<file path="src/rtl/hash_byte_feeder.sv">
// Byte feeder for the byte-serial hash core: buffers {last, byte} entries in a FIFO
// and replays them one message at a time over start / F_dr / F_rtr / End_Of_File.
module hash_byte_feeder #(
    parameter int DEPTH = 16,
    parameter int LEN_W = 32
) (
    input  logic             clk,
    input  logic             rst,
    input  logic [7:0]       in_byte,
    input  logic             in_last,
    input  logic             in_valid,
    output logic             in_ready,
    output logic             start,
    output logic [7:0]       Byte,
    output logic             F_dr,
    output logic             End_Of_File,
    input  logic             F_rtr,
    input  logic             H_ready,
    output logic [LEN_W-1:0] msg_len,
    output logic             len_valid,
    output logic             busy,
    output logic [1:0]       state_dbg
);
    localparam int AW = $clog2(DEPTH);
    localparam int CW = AW + 1;

    typedef enum logic [1:0] {
        IDLE      = 2'd0,
        START     = 2'd1,
        STREAM    = 2'd2,
        WAIT_HASH = 2'd3
    } state_t;

    state_t           state_q, state_d;
    logic [8:0]       mem_q [DEPTH];
    logic [AW-1:0]    wr_ptr_q, wr_ptr_d;
    logic [AW-1:0]    rd_ptr_q, rd_ptr_d;
    logic [CW-1:0]    count_q, count_d;
    logic [LEN_W-1:0] cnt_q, cnt_d;
    logic [LEN_W-1:0] msg_len_q, msg_len_d;
    logic             len_valid_q, len_valid_d;

    logic       push;
    logic       pop;
    logic       fifo_empty;
    logic [8:0] head;

    // Handshakes: an input byte moves on in_valid & in_ready; a byte moves to the core
    // on F_dr & F_rtr. Valid never waits on ready, and a stalled offer is held stable.
    assign fifo_empty = (count_q == '0);
    assign head       = mem_q[rd_ptr_q];
    assign in_ready   = (count_q != CW'(DEPTH));
    assign push       = in_valid & in_ready;

    assign start       = (state_q == START);
    assign F_dr        = (state_q == STREAM) && !fifo_empty;
    assign End_Of_File = F_dr & head[8];
    assign Byte        = fifo_empty ? 8'h00 : head[7:0];
    assign pop         = F_dr & F_rtr;

    assign msg_len   = msg_len_q;
    assign len_valid = len_valid_q;
    assign busy      = (state_q != IDLE);
    assign state_dbg = state_q;

    always_comb begin
        wr_ptr_d = wr_ptr_q;
        rd_ptr_d = rd_ptr_q;
        count_d  = count_q;
        if (push) begin
            wr_ptr_d = wr_ptr_q + AW'(1);
        end
        if (pop) begin
            rd_ptr_d = rd_ptr_q + AW'(1);
        end
        case ({push, pop})
            2'b10:   count_d = count_q + CW'(1);
            2'b01:   count_d = count_q - CW'(1);
            default: count_d = count_q;
        endcase
    end

    always_comb begin
        state_d     = state_q;
        cnt_d       = cnt_q;
        msg_len_d   = msg_len_q;
        len_valid_d = 1'b0;
        case (state_q)
            IDLE: begin
                if (!fifo_empty) begin
                    state_d = START;
                end
            end
            START: begin
                cnt_d   = '0;
                state_d = STREAM;
            end
            STREAM: begin
                if (pop) begin
                    // Saturate rather than wrap so an oversized message reports the maximum.
                    cnt_d = (cnt_q == '1) ? cnt_q : cnt_q + LEN_W'(1);
                    if (End_Of_File) begin
                        state_d = WAIT_HASH;
                    end
                end
            end
            WAIT_HASH: begin
                if (H_ready) begin
                    msg_len_d   = cnt_q;
                    len_valid_d = 1'b1;
                    state_d     = IDLE;
                end
            end
            default: state_d = IDLE;
        endcase
    end

    always_ff @(posedge clk) begin
        if (rst) begin
            state_q     <= IDLE;
            wr_ptr_q    <= '0;
            rd_ptr_q    <= '0;
            count_q     <= '0;
            cnt_q       <= '0;
            msg_len_q   <= '0;
            len_valid_q <= 1'b0;
        end else begin
            state_q     <= state_d;
            wr_ptr_q    <= wr_ptr_d;
            rd_ptr_q    <= rd_ptr_d;
            count_q     <= count_d;
            cnt_q       <= cnt_d;
            msg_len_q   <= msg_len_d;
            len_valid_q <= len_valid_d;
        end
    end

    // Storage needs no reset; the pointers and count define what is live.
    always_ff @(posedge clk) begin
        if (!rst && push) begin
            mem_q[wr_ptr_q] <= {in_last, in_byte};
        end
    end

endmodule

</file>
<file path="config.mk">
export PLATFORM = asap7
export DESIGN_NAME = hash_byte_feeder
export DESIGN_NICKNAME = d
export VERILOG_FILES = /design/src/rtl/hash_byte_feeder.sv
export SDC_FILE = /design/constraint.sdc
export NUM_CORES = 1
export LEC_CHECK = 0
export BUFFER_PORTS_ARGS = -buffer_cell BUFx2_ASAP7_75t_R
export CAP_MARGIN = 20
export CORE_MARGIN = 1
export CORE_UTILIZATION = 56
export CORNER = BC
export DETAILED_ROUTE_END_ITERATION = 6
export GPL_TIMING_DRIVEN = 0
export PLACE_DENSITY = 0.83
export SLEW_MARGIN = 25
export SYNTH_ARGS = -nofsm -noshare
export SYNTH_HDL_FRONTEND = slang
export SYNTH_SLANG_ARGS = --single-unit
</file>
<file path="constraint.sdc">
# times in ps, capacitances in fF
create_clock -name clk -period 390 [get_ports clk]
set_input_delay 117 -clock clk [delete_from_list [all_inputs] [get_ports clk]]
set_output_delay 117 -clock clk [all_outputs]
set_load 5 [all_outputs]
</file>
== Word-level counts from Yosys, hierarchy flattened ==
Memory sizes are Yosys's and may differ from the RTL's. A register that Yosys moved wholly into a read port is not among the register bits.
Index checks and enable logic that the tools add are counted.
Storage, ports and cells
  register bits: 80
  memories kept: 1
  output and inout bits: 48
  bits in writable memories: 144
Memory list
  mem_q: depth 16, width 9, rd ports 1, clocked after Yosys merged registers in 1, wr ports 1, line 35  | logic [8:0] mem_q [DEPTH];
Cells by class
  muxes and demuxes: 15
  eq/ne operators: 12
  add/sub/neg operators: 5
  reductions and logical operators: 13
  bitwise gates (word level): 4
Operators with widths (count)
  32-bit 2-to-1 mux: 2
  32-bit one-hot mux with 2 select lines: 1
  32-bit by 1-bit adder with 32-bit output (second input constant): 1
  32-bit equality test (second input constant): 1
  2-bit inequality test (second input constant): 5
  5-bit one-hot mux with 2 select lines: 1
  4-bit by 1-bit adder with 4-bit output (second input constant): 2
  2-bit 2-to-1 mux: 4
  4-bit 2-to-1 mux: 2
  8-bit 2-to-1 mux: 1
  2-bit one-hot mux with 4 select lines: 1
  2-bit equality test (second input constant): 3
  2-bit nonzero test: 3
  5-bit by 1-bit adder with 5-bit output (second input constant): 1
  5-bit logical NOT: 1
  5-bit inequality test (second input constant): 1
  5-bit by 1-bit subtractor with 5-bit output (second input constant): 1
  2-bit by 1-bit equality test with 1-bit output (second input constant): 2
  4-bit AND reduction: 1
  1-bit bitwise AND: 3
  1-bit 2-to-1 mux: 3
  3-bit AND reduction: 1
  1-bit logical AND: 2
  1-bit logical NOT: 2
  4 further kinds: 4

== Depth between registers and ports, before layout ==
Gate-level depths: netlist of the first run.
  depth in word-level cells: 7
  gate-level depth with buffers: 13

== Worst setup path after synthesis of the first run ==
No wires, ideal clock.
  path type: input to register
  from: input port F_rtr
  to: register count_q[3]
  setup time: 15.0 ps
  data required time: 375.0 ps
  path buffers: 1
  stages: 12
  slack: 57.3 ps
  data arrival time: 317.7 ps
  cells stage by stage: INVx1 > OR4x1 > BUFx2 > NOR2x1 > FAx1 > INVx1 > FAx1 > INVx1 > AND3x1 > AO21x1 > XNOR2x2 > AND2x2
Between the ends
  cells in the longest elaborated chain, start to end: 3
  elaborated cells on any way between the ends: 5
  classes of those cells: eq/ne: 2; mux: 1; bitwise: 1; reduce/logical: 1
RTL lines
  from (decl): line 17  | input logic F_rtr,
  1-bit bitwise AND (*): line 59  | assign pop = F_dr & F_rtr;
  2-bit by 1-bit equality test with 1-bit output or 2-bit equality test (tied branches): line 76  | case ({push, pop})
  5-bit one-hot mux with 2 select lines or 2-bit nonzero test (tied branches)
  to (signal assigned): line 131  | count_q <= count_d;
  to (decl): line 38  | logic [CW-1:0] count_q, count_d;
Every way passes the cells marked *; elsewhere a longest branch is shown, timed or not.
A chain may end at the register's enable or synchronous reset.

==> reports/results.tsv, run 1 <==
stage	metric	value	unit
sta	fin_setup_tns	-32.8	ps
global_route	grt_pass1_wl	5.30	mm
clock_tree	clockBufferDepth	3	
layout	nets	1367	
worst_setup_path	r2r_slack	85	ps
yosys	synth-seq-cells	228	
global_route	grt_pass1_vias	10300	
global_route	gr-usage-all-layers	11.8	%
yosys	synth.distinct_cells	34	
route	wl_m2	1.22	mm
power	p_per_area	13500	nW/um^2
floorplanning	die_height	18.7	um
floorplanning	ios	62	
worst_setup_path	r2r-end	count_q[3]	
layout	diodes	0	
route	wl_per_cell	2.34	um
worst_setup_path	crit_slowest_cell	DFFHQNx2	
worst_setup_path	crit_path_end	Byte[3]	
clock_tree	tritoncts	done	
placement	gp_congestion	0.591	
yosys	yosysSeqAreaShare	42.5	%
route	dr.pass1.iters	4	
clock_tree	clk_pin_slew_worst_paths	12	ps
yosys	ys_top_cells_by_area	DFFHQNx1, AO21x1, OA211x2	
sta	fmax	2.52	GHz
worst_setup_path	path_cells	BUFx6f > BUFx4f > OA211x2 > OR3x1 > OA211x2 > OA21x2 > BUFx3	
yosys	synth_top_area_cell	DFFHQNx1	
worst_setup_path	required	273	ps
run	max_cap_violations	0	
route	drtIter0Drc	355	
worst_setup_path	critical_path_class	flop to output pin	
status	violations	negative setup slack	
yosys	synth-async-reset-ratio	0	%
power	irDropWorstVdd	7.24	mV
clock_tree	worstSkewPairLatency	73	ps
clock_tree	cts_sinks	228	
route	wl_m4	441	um
global_route	grt_max_degree	13	
layout	drive_gt1_share	33.1	%
sta	holdWs	40.5	ps
layout	syn_to_final_growth	10.7	%
yosys	yosysWarningCount	1	
sta	relSlewSlack	74.2	%
sta	skew	4.94	ps
yosys	synthFlopType	DFFHQNx1	
sta	min_period_over_period	102	%
yosys	netlist_instances	1256	
layout	n_fill_cell	1405	
clock_tree	htreeDepth	1	
clock_tree	cts_hold_buf	0	
worst_setup_path	crit_path_frequent_cell	OA211x2	
status	status	finished, violations left	
placement	place_hpwl	2.44	mm
placement	pre_cts_ws	25.5	ps
placement	place_area	164	um^2
worst_setup_path	worst_path_largest_cell_delay	49	ps
worst_setup_path	endpoint_kind	output pin	
floorplanning	start_util	56.9	%
worst_setup_path	r2r_cells	12	
worst_setup_path	arrival	280	ps
layout	seqCellArea	66.5	um^2
worst_setup_path	timing.rr.start	count_q[2]	
worst_setup_path	crit_fanout	10	
route	num_vias	11600	
yosys	synth_top_area_share	42.5	%
clock_tree	numCtsBuffers	26	
global_route	grt_overflow	0	
worst_setup_path	crit_buf_inv	3	
route	drtAntennaViolNets	0	
layout	final_cells	1488	
yosys	synth_fp_nets	1272	
sta	worstMarginPinSlew	82.5	ps
min_path	min_path_type	flop to flop	
floorplanning	die-area	350	um^2
worst_setup_path	crit_family	compound AO/OA/AOI/OAI gates	
layout	multiInputGateArea	76.2	um^2
sta	setup_viol	8	
placement	placedCellCount	1438	
sta	rsz0062_at_grt	yes	
layout	design_area	173	um^2
route	via_per_inst	7.77	
floorplanning	num_rows	61	
sta	hold_viol	0	
floorplanning	die_w	18.7	um
yosys	syn-cell-area	156	um^2
sta	timing.final.ws_setup	-6.92	ps
placement	portBuffers	60	
floorplanning	coreArea	275	um^2
sta	min_period	397	ps
yosys	synth_area_per_cell	0.125	um^2
route	wl	3.48	mm
route	post-route-drc-count	0	
sta	slew_viol_final	0	
worst_setup_path	cp-start-kind	flop	
power	total_leakage_power	122	nW
route	wl_m3	1.74	mm
worst_setup_path	worst-path-stages	7	
clock_tree	root_buffer	BUFx4	
-- report_power, final --
| part | switching (mW) | internal, mW | leakage [nW] |
|---|---|---|---|
| combinational | 0.264 | 0.288 | 82.9 |
| sequential | 0.0568 | 1.03 | 34.2 |
| clock | 0.310 | 0.391 | 5.16 |
-- cell families (layout without fill, tap and decap cells) --
kind of cell / Yosys count / count (layout) / synth area share (%)
AND/OR/NAND/NOR: 380 / 380 / 21.7
flip-flops: 228 / 228 / 42.5
AO/OA/AOI/OAI: 391 / 391 / 25.7
buffers and inverters: 245 / 355 / 8.75
adder cells (fa/ha/maj): 2 / 2 / 0.261
XOR/XNOR: 10 / 10 / 1.03
-- metrics by stage --
step | power [mW] | utilization (%)
after floorplan | 1.55 | -
after global placement | 1.63 | 59.8
after detailed placement | 1.63 | 59.8
after CTS | 2.32 | 62.7
after global routing | 2.38 | 63.0
final | 2.34 | 63.0
-- registers in the layout, indices dropped and copies added (netlist names), named ones only --
| register | cells |
|---|---|
| wr_ptr_q | 4 |
| mem_q | 144 |
| msg_len | 32 |
| rd_ptr_q | 4 |
| cnt_q | 32 |
| count_q | 5 |
| len_valid | 1 |
| state_dbg | 2 |
-- metal layers --
layer | global-route usage, % | vias to the layer above | share of wire [%]
M1 | - | 4406 | -
M2 | 28.0 | 6254 | 35
M3 | 25.1 | 817 | 50
M4 | 2.18 | 83 | 13
M5 | 2.05 | 0 | 2.2
M6 | 0 | 0 | 0
M7 | 0 | - | 0
-- worst min-delay path by stage --
stage              start        end  slack [ps]  cells past startpoint
2_1_floorplan  cnt_q[12]  cnt_q[12]          38                      1
3_3_place_gp   cnt_q[12]  cnt_q[12]          41                      1
3_5_place_dp   cnt_q[12]  cnt_q[12]          40                      1
4_1_cts        cnt_q[12]  cnt_q[12]          41                      1
5_1_grt        cnt_q[12]  cnt_q[12]          42                      1
6_report       cnt_q[12]  cnt_q[12]          40                      1
-- worst reg2reg max path: stages, from the launching register on --
cell and delay (ps):
DFFHQNx1 50, AND5x1 27, OR4x1 26, BUFx2 23, NOR2x1 26, FAx1 30
INVx1 16, FAx1 20, INVx1 10, AND3x1 19, AO21x1 15, XNOR2x2 22
AND2x2 14
-- cell type report --
class                           count  area share [%]
Buffer                             90            4.76
Clock buffer                       43            3.59
Inverter                          155            3.93
Multi-Input combinational cell    783            44.0
Sequential cell                   228            38.4
Tap cell                          122            2.05
Timing Repair Buffer               67            3.27
-- what timing repair did --
item / CTS / global route
setup buffers: 4 / 0
resized for setup: 51 / 22
setup endpoints to repair: 9 / 9
pin swaps: 3 / 3
gates cloned: 0 / 3
-- synthesized netlist by cell type (3+ instances only) --
library cell and instances:
AO32x2 7, OAI21x1 9, OR3x1 46, OA21x2 81, AND3x1 30, OR2x2 6
AO21x2 4, XOR2x2 4, BUFx6f 4, AOI211x1 3, AND4x1 9, INVx1 155
NAND2x1 141, OR5x1 6, AO21x1 160, OA211x2 109, OR4x1 15, BUFx2 82
BUFx3 4, DFFHQNx1 228, NOR2x1 94, AND2x2 24, XNOR2x2 6, AOI21x1 12
-- cells in the final DEF, fill, tap and decap left out, types with 3 or more instances in the layout --
master,n
BUFx4,4
OR4x1,15
NOR2x1,94
BUFx6f,18
BUFx2,123
AND4x1,9
BUFx3,13
AO21x2,4
AO32x2,7
OAI21x1,9
OR5x1,6
NAND2x1,141
BUFx12f,3
AND2x2,24
BUFx4f,13
AOI21x1,12
INVx1,153
XNOR2x2,6
OR3x1,46
AOI211x1,3
OR2x2,6
AO21x1,160
XOR2x2,4
BUFx8,24
OA21x2,81
AND3x1,30
DFFHQNx1,227
OA211x2,109
No activity file was read; power rests on OpenSTA's default activity.
==> run 2, diff against run 1 <==
--- a/config.mk
+++ b/config.mk
@@ -13,6 +13,7 @@
 export DETAILED_ROUTE_END_ITERATION = 6
 export GPL_TIMING_DRIVEN = 0
 export PLACE_DENSITY = 0.83
+export SETUP_SLACK_MARGIN = 20.0
 export SLEW_MARGIN = 25
 export SYNTH_ARGS = -nofsm -noshare
 export SYNTH_HDL_FRONTEND = slang
==> reports/results.tsv, run 2 (synthesis results as in run 1) <==
stage	metric	value	unit
status	status	finished, violations left	
status	violations	negative setup slack	
worst_setup_path	cp-start-kind	flop	
sta	setup_viol	7	
layout	final_cells	1488	
layout	syn_to_final_growth	10.8	%
power	p_clk_share	30.0	%
min_path	min_to	cnt_q[12]	
worst_setup_path	r2r_slack	85	ps
global_route	gr-usage-all-layers	11.8	%
placement	placedCellCount	1438	
layout	final_common_cell	DFFHQNx1	
power	internal_power	1.70	mW
route	wl_per_cell	2.34	um
sta	min_period	396	ps
placement	portBuffers	60	
floorplanning	ios	62	
clock_tree	htreeDepth	1	
sta	hold_viol	0	
layout	regMostFlops	mem_q	
worst_setup_path	endpoint_kind	output pin	
sta	slew_viol_final	0	
worst_setup_path	crit_path_frequent_cell	OA211x2	
placement	place_hpwl	2.44	mm
route	post-route-drc-count	0	
floorplanning	coreArea	275	um^2
route	wl	3.49	mm
layout	n_fill_cell	1404	
worst_setup_path	required	273	ps
global_route	grt_pass1_wl	5.30	mm
worst_setup_path	timing.rr.start	state_dbg[0]	
sta	fin_setup_tns	-28.7	ps
power	total_leakage_power	122	nW
min_path	min_path_type	flop to flop	
worst_setup_path	arrival	279	ps
power	p_comb_share	23.6	%
power	p_per_area	13500	nW/um^2
layout	nets	1367	
layout	layout_common_cells	DFFHQNx1, AO21x1, INVx1	
power	switching_share	27.0	%
clock_tree	cts_sinks	228	
global_route	grt_max_degree	13	
sta	rsz0062_at_grt	yes	
floorplanning	die_w	18.7	um
worst_setup_path	crit_fanout	6	
worst_setup_path	path_cells	BUFx6f > BUFx12f > NAND2x1 > OA211x2 > OR3x1 > OA211x2 > OA21x2 > BUFx3	
worst_setup_path	critical_path_class	flop to output pin	
power	total_power	2.34	mW
min_path	hold_depth	1	
run	max_cap_violations	0	
clock_tree	clockBufferDepth	3	
clock_tree	worstSkewPairLatency	74	ps
route	drtIter0Drc	316	
layout	diodes	0	
sta	relSlewSlack	74.2	%
worst_setup_path	r2r-end	count_q[3]	
clock_tree	numCtsBuffers	26	
sta	worstMarginPinSlew	82.6	ps
sta	timing.final.ws_setup	-6.43	ps
clock_tree	tritoncts	done	
clock_tree	clk_pin_slew_worst_paths	12	ps
power	seq_power_share	46.3	%
worst_setup_path	r2r_cells	13	
layout	largest_register_ffs	144	
route	drtAntennaViolNets	0	
route	dr.pass1.iters	4	
sta	skew	5.72	ps
floorplanning	die-area	350	um^2
min_path	hold_start	cnt_q[12]	
power	p_sw	0.632	mW
worst_setup_path	crit_buf_inv	3	
worst_setup_path	crit_family	compound AO/OA/AOI/OAI gates	
worst_setup_path	worst_path_largest_cell_delay	48	ps
route	num_vias	11600	
placement	pre_cts_ws	25.5	ps
layout	drive_gt1_share	33.1	%
worst_setup_path	crit_slowest_cell	DFFHQNx2	
floorplanning	num_rows	61	
global_route	grt_pass1_vias	10300	
route	via_per_inst	7.77	
placement	gp_congestion	0.591	
floorplanning	start_util	56.9	%
global_route	grt_overflow	0	
power	irDropWorstVdd	7.20	mV
floorplanning	die_height	18.7	um
sta	min_period_over_period	102	%
sta	fmax	2.52	GHz
clock_tree	root_buffer	BUFx4	
clock_tree	cts_hold_buf	0	
[run 2: cell types whose count changed in the layout (fill, tap and decap cells not counted)]
cell / change
AND2x2: -1
BUFx3: +1
AND2x4: +1
BUFx2: -1
[run 2: stage by stage]
step	util, %	area, um^2	hold slack [ps]
finish	63.1	173	40.3
global route	63.1	173	41.6
CTS	62.7	172	40.7
detailed placement	59.8	164	40.3
global placement	59.8	164	41.4
floorplan	-	156	38.1
[run 2: repair_timing]
item | in CTS | in global routing
setup buffers | 4 | 0
pin swaps | 3 | 3
setup endpoints to repair | 10 | 10
gates resized for setup | 52 | 23
cloned | 0 | 3
[run 2: power groups by stage]
| stage | sequential [mW] | combinational (mW) | clock, mW |
|---|---|---|---|
| after floorplan | 1.10 | 0.442 | 0 |
| after global placement | 1.11 | 0.521 | 0 |
| after detailed placement | 1.11 | 0.525 | 0 |
| after CTS | 1.08 | 0.541 | 0.699 |
| after global routing | 1.09 | 0.571 | 0.729 |
| final | 1.08 | 0.552 | 0.702 |
[run 2: how the worst max path moves through the flow]
stage                      end  slack [ps]  cells after the start
floorplan           count_q[3]          57                     12
global placement       Byte[5]          31                      8
detailed placement  count_q[3]          25                     13
CTS                    Byte[3]          -7                      7
global route           Byte[6]         -14                      8
finish                 Byte[3]          -6                      8
[run 2: final cells by class]
cell class              count  area, um^2  area share [%]
clock buffers              43        6.21            3.58
multi-input cells         783        76.3            44.0
inverters                 155        6.81            3.93
flip-flops and latches    228        66.5            38.4
repair buffers             67        5.66            3.26
well taps                 122        3.56            2.05
plain buffers              90        8.25            4.76
[run 2: routing by layer]
layer	track usage (%)	up-vias	wire length, um
M5	2.05	0	81
M4	2.18	95	437
M2	28.0	6247	1230
M3	25.1	818	1740
M6	0	0	0
M1	-	4406	-
M7	0	-	0
==> run 3, diff against run 2 <==
--- a/config.mk
+++ b/config.mk
@@ -5,11 +5,13 @@
 export SDC_FILE = /design/constraint.sdc
 export NUM_CORES = 1
 export LEC_CHECK = 0
+export ABC_AREA = 1
 export BUFFER_PORTS_ARGS = -buffer_cell BUFx2_ASAP7_75t_R
 export CAP_MARGIN = 20
 export CORE_MARGIN = 1
 export CORE_UTILIZATION = 56
 export CORNER = BC
+export CTS_CLUSTER_SIZE = 24
 export DETAILED_ROUTE_END_ITERATION = 6
 export GPL_TIMING_DRIVEN = 0
 export PLACE_DENSITY = 0.83
==> reports/results.tsv, run 3 <==
stage	metric	value	unit
status	status	finished clean	
yosys	syn-cell-area	161	um^2
layout	final_common_cell	DFFHQNx1	
worst_setup_path	arrival	268	ps
yosys	synth_fp_nets	1238	
worst_setup_path	cp-start-kind	flop	
layout	syn_to_final_growth	10.2	%
clock_tree	clockBufferDepth	3	
worst_setup_path	timing.rr.start	state_dbg[0]	
layout	final_cells	1459	
layout	fin_util	62.8	%
yosys	synth_most_common_cell	DFFHQNx1	
yosys	synth-async-reset-ratio	0	%
layout	multiInputGateArea	83.2	um^2
min_path	min_to	mem_q[15][5]	
layout	diodes	0	
layout	largest_register_ffs	144	
route	drtAntennaViolNets	0	
yosys	yosysSeqAreaShare	41.2	%
worst_setup_path	critical_path_class	flop to output pin	
yosys	synth_compound_area_share	29.2	%
layout	n_fill_cell	1416	
worst_setup_path	required	273	ps
floorplanning	start_util	57.0	%
layout	layout_common_cells	DFFHQNx1, AO21x1, NAND2x1	
sta	min_period	385	ps
placement	portBuffers	60	
yosys	synth_area_per_cell	0.132	um^2
worst_setup_path	r2r_cells	13	
route	drtIter0Drc	255	
power	total_power	2.15	mW
route	wl	3.36	mm
clock_tree	clk_pin_slew_worst_paths	13	ps
power	internal_power	1.55	mW
min_path	hold_depth	2	
yosys	synth_top_area_cell	DFFHQNx1	
min_path	min_path_type	flop to flop	
yosys	netlist_instances	1222	
sta	relSlewSlack	72.3	%
global_route	gr-usage-all-layers	11.1	%
yosys	yosysWarningCount	1	
sta	skew	6.12	ps
layout	nets	1334	
layout	regMostFlops	mem_q	
global_route	grt_pass1_vias	9924	
power	seq_power_share	47.1	%
power	p_comb_share	21.0	%
worst_setup_path	endpoint_kind	output pin	
route	wl_m3	1.62	mm
route	wl_per_cell	2.30	um
yosys	synth_comb_area_leader	compound AO/OA/AOI/OAI gates	
sta	slew_viol_final	0	
yosys	synth_xor_area_share	1.59	%
sta	worstMarginPinSlew	88.7	ps
power	p_per_area	12100	nW/um^2
floorplanning	coreArea	283	um^2
yosys	ys_top_cells_by_area	DFFHQNx1, AO21x1, NAND2x1	
layout	drive_gt1_share	30.9	%
yosys	synthAdderAreaFrac	0.253	%
clock_tree	cts_sinks	228	
floorplanning	num_rows	62	
floorplanning	ios	62	
placement	place_hpwl	2.38	mm
yosys	yosys.area_share.simple	20.5	%
placement	gp_congestion	0.613	
sta	hold_viol	0	
route	num_vias	11000	
sta	fin_setup_tns	0	ps
global_route	grt_pass1_wl	5.20	mm
yosys	synthFlopType	DFFHQNx1	
worst_setup_path	r2r_slack	88	ps
placement	place_area	169	um^2
yosys	synth.distinct_cells	35	
power	total_leakage_power	123	nW
floorplanning	die_height	19.0	um
power	switching_share	27.8	%
layout	seqCellArea	66.5	um^2
clock_tree	root_buffer	BUFx4	
run	max_cap_violations	0	
clock_tree	numCtsBuffers	26	
floorplanning	die-area	360	um^2
yosys	synth_top_area_share	41.2	%
clock_tree	htreeDepth	1	
clock_tree	worstSkewPairLatency	74	ps
clock_tree	tritoncts	done	
sta	timing.final.ws_setup	5.49	ps
route	wl_m2	1.26	mm
route	dr.pass1.iters	4	
sta	setup_viol	0	
layout	design_area	178	um^2
worst_setup_path	crit_fanout	11	
yosys	synth-seq-cells	228	
power	p_sw	0.599	mW
sta	rsz0062_at_grt	yes	
global_route	grt_overflow	0	
sta	fmax	2.60	GHz
power	p_clk_share	31.9	%
yosys	ys_top_cells_by_count	DFFHQNx1, AO21x1, NAND2x1	
sta	min_period_over_period	98.6	%
route	via_per_inst	7.55	
worst_setup_path	r2r-end	count_q[3]	
floorplanning	die_w	19.0	um
placement	placedCellCount	1406	
power	irDropWorstVdd	3.91	mV
clock_tree	cts_hold_buf	0	
placement	pre_cts_ws	35.4	ps
route	wl_m4	384	um
min_path	hold_start	mem_q[15][5]	
global_route	grt_max_degree	13	
sta	holdWs	45.0	ps
route	post-route-drc-count	0	
[run 3: how the worst max path moves through the flow]
stage | to | slack (ps) | startpoint
6_report | Byte[3] | 5 | flop
5_1_grt | Byte[3] | -3 | flop
4_1_cts | Byte[3] | 8 | flop
3_5_place_dp | Byte[1] | 35 | flop
3_3_place_gp | Byte[1] | 35 | flop
2_1_floorplan | count_q[3] | 75 | in_valid
[run 3: timing repair]
item                                    4_1_cts  5_1_grt
setup buffers                                 4        1
pin swaps                                     0        4
gates cloned                                  2        1
resized for setup                            51       15
endpoints found under the setup margin        9        9
endpoints found under the hold margin         0        0
[run 3: metal layers]
metal	up-vias	global-route usage, %	part of all wire, %
M2	6003	26.9	37
M3	656	22.8	48
M6	0	0	0
M4	79	2.18	11
M7	-	0	0
M5	0	2.32	2.7
M1	4275	-	-
[run 3: cell families (layout without fill, tap and decap cells)]
| kind of cell | after synthesis | in the layout |
|---|---|---|
| AO/OA/AOI/OAI | 469 | 469 |
| AND/OR/NAND/NOR | 330 | 330 |
| flip-flops | 228 | 228 |
| buffers and inverters | 177 | 290 |
| XOR/XNOR | 16 | 16 |
| adder cells (fa/ha/maj) | 2 | 2 |
[run 3: final cells by class]
class,instances,share of cell area (%)
multi-input cells,817,46.8
flip-flops and latches,228,37.4
plain buffers,76,4.63
clock buffers,45,3.45
repair buffers,68,3.03
inverters,101,2.63
well taps,124,2.03
[run 3: power by group through the flow]
stage	clock, mW	sequential, mW	combinational, mW
detailed placement	0	1.04	0.429
global route	0.714	1.02	0.466
CTS	0.688	1.01	0.444
global placement	0	1.04	0.426
finish	0.687	1.01	0.451
floorplan	0	1.04	0.358
[run 3: worst max-delay path, stage by stage (launching register included)]
cell	delay, ps
DFFHQNx1	42
BUFx6f	18
INVx8	10
BUFx12f	16
AO21x1	16
AO21x1	17
AO21x1	19
AO21x1	18
AOI21x1	10
BUFx3	21
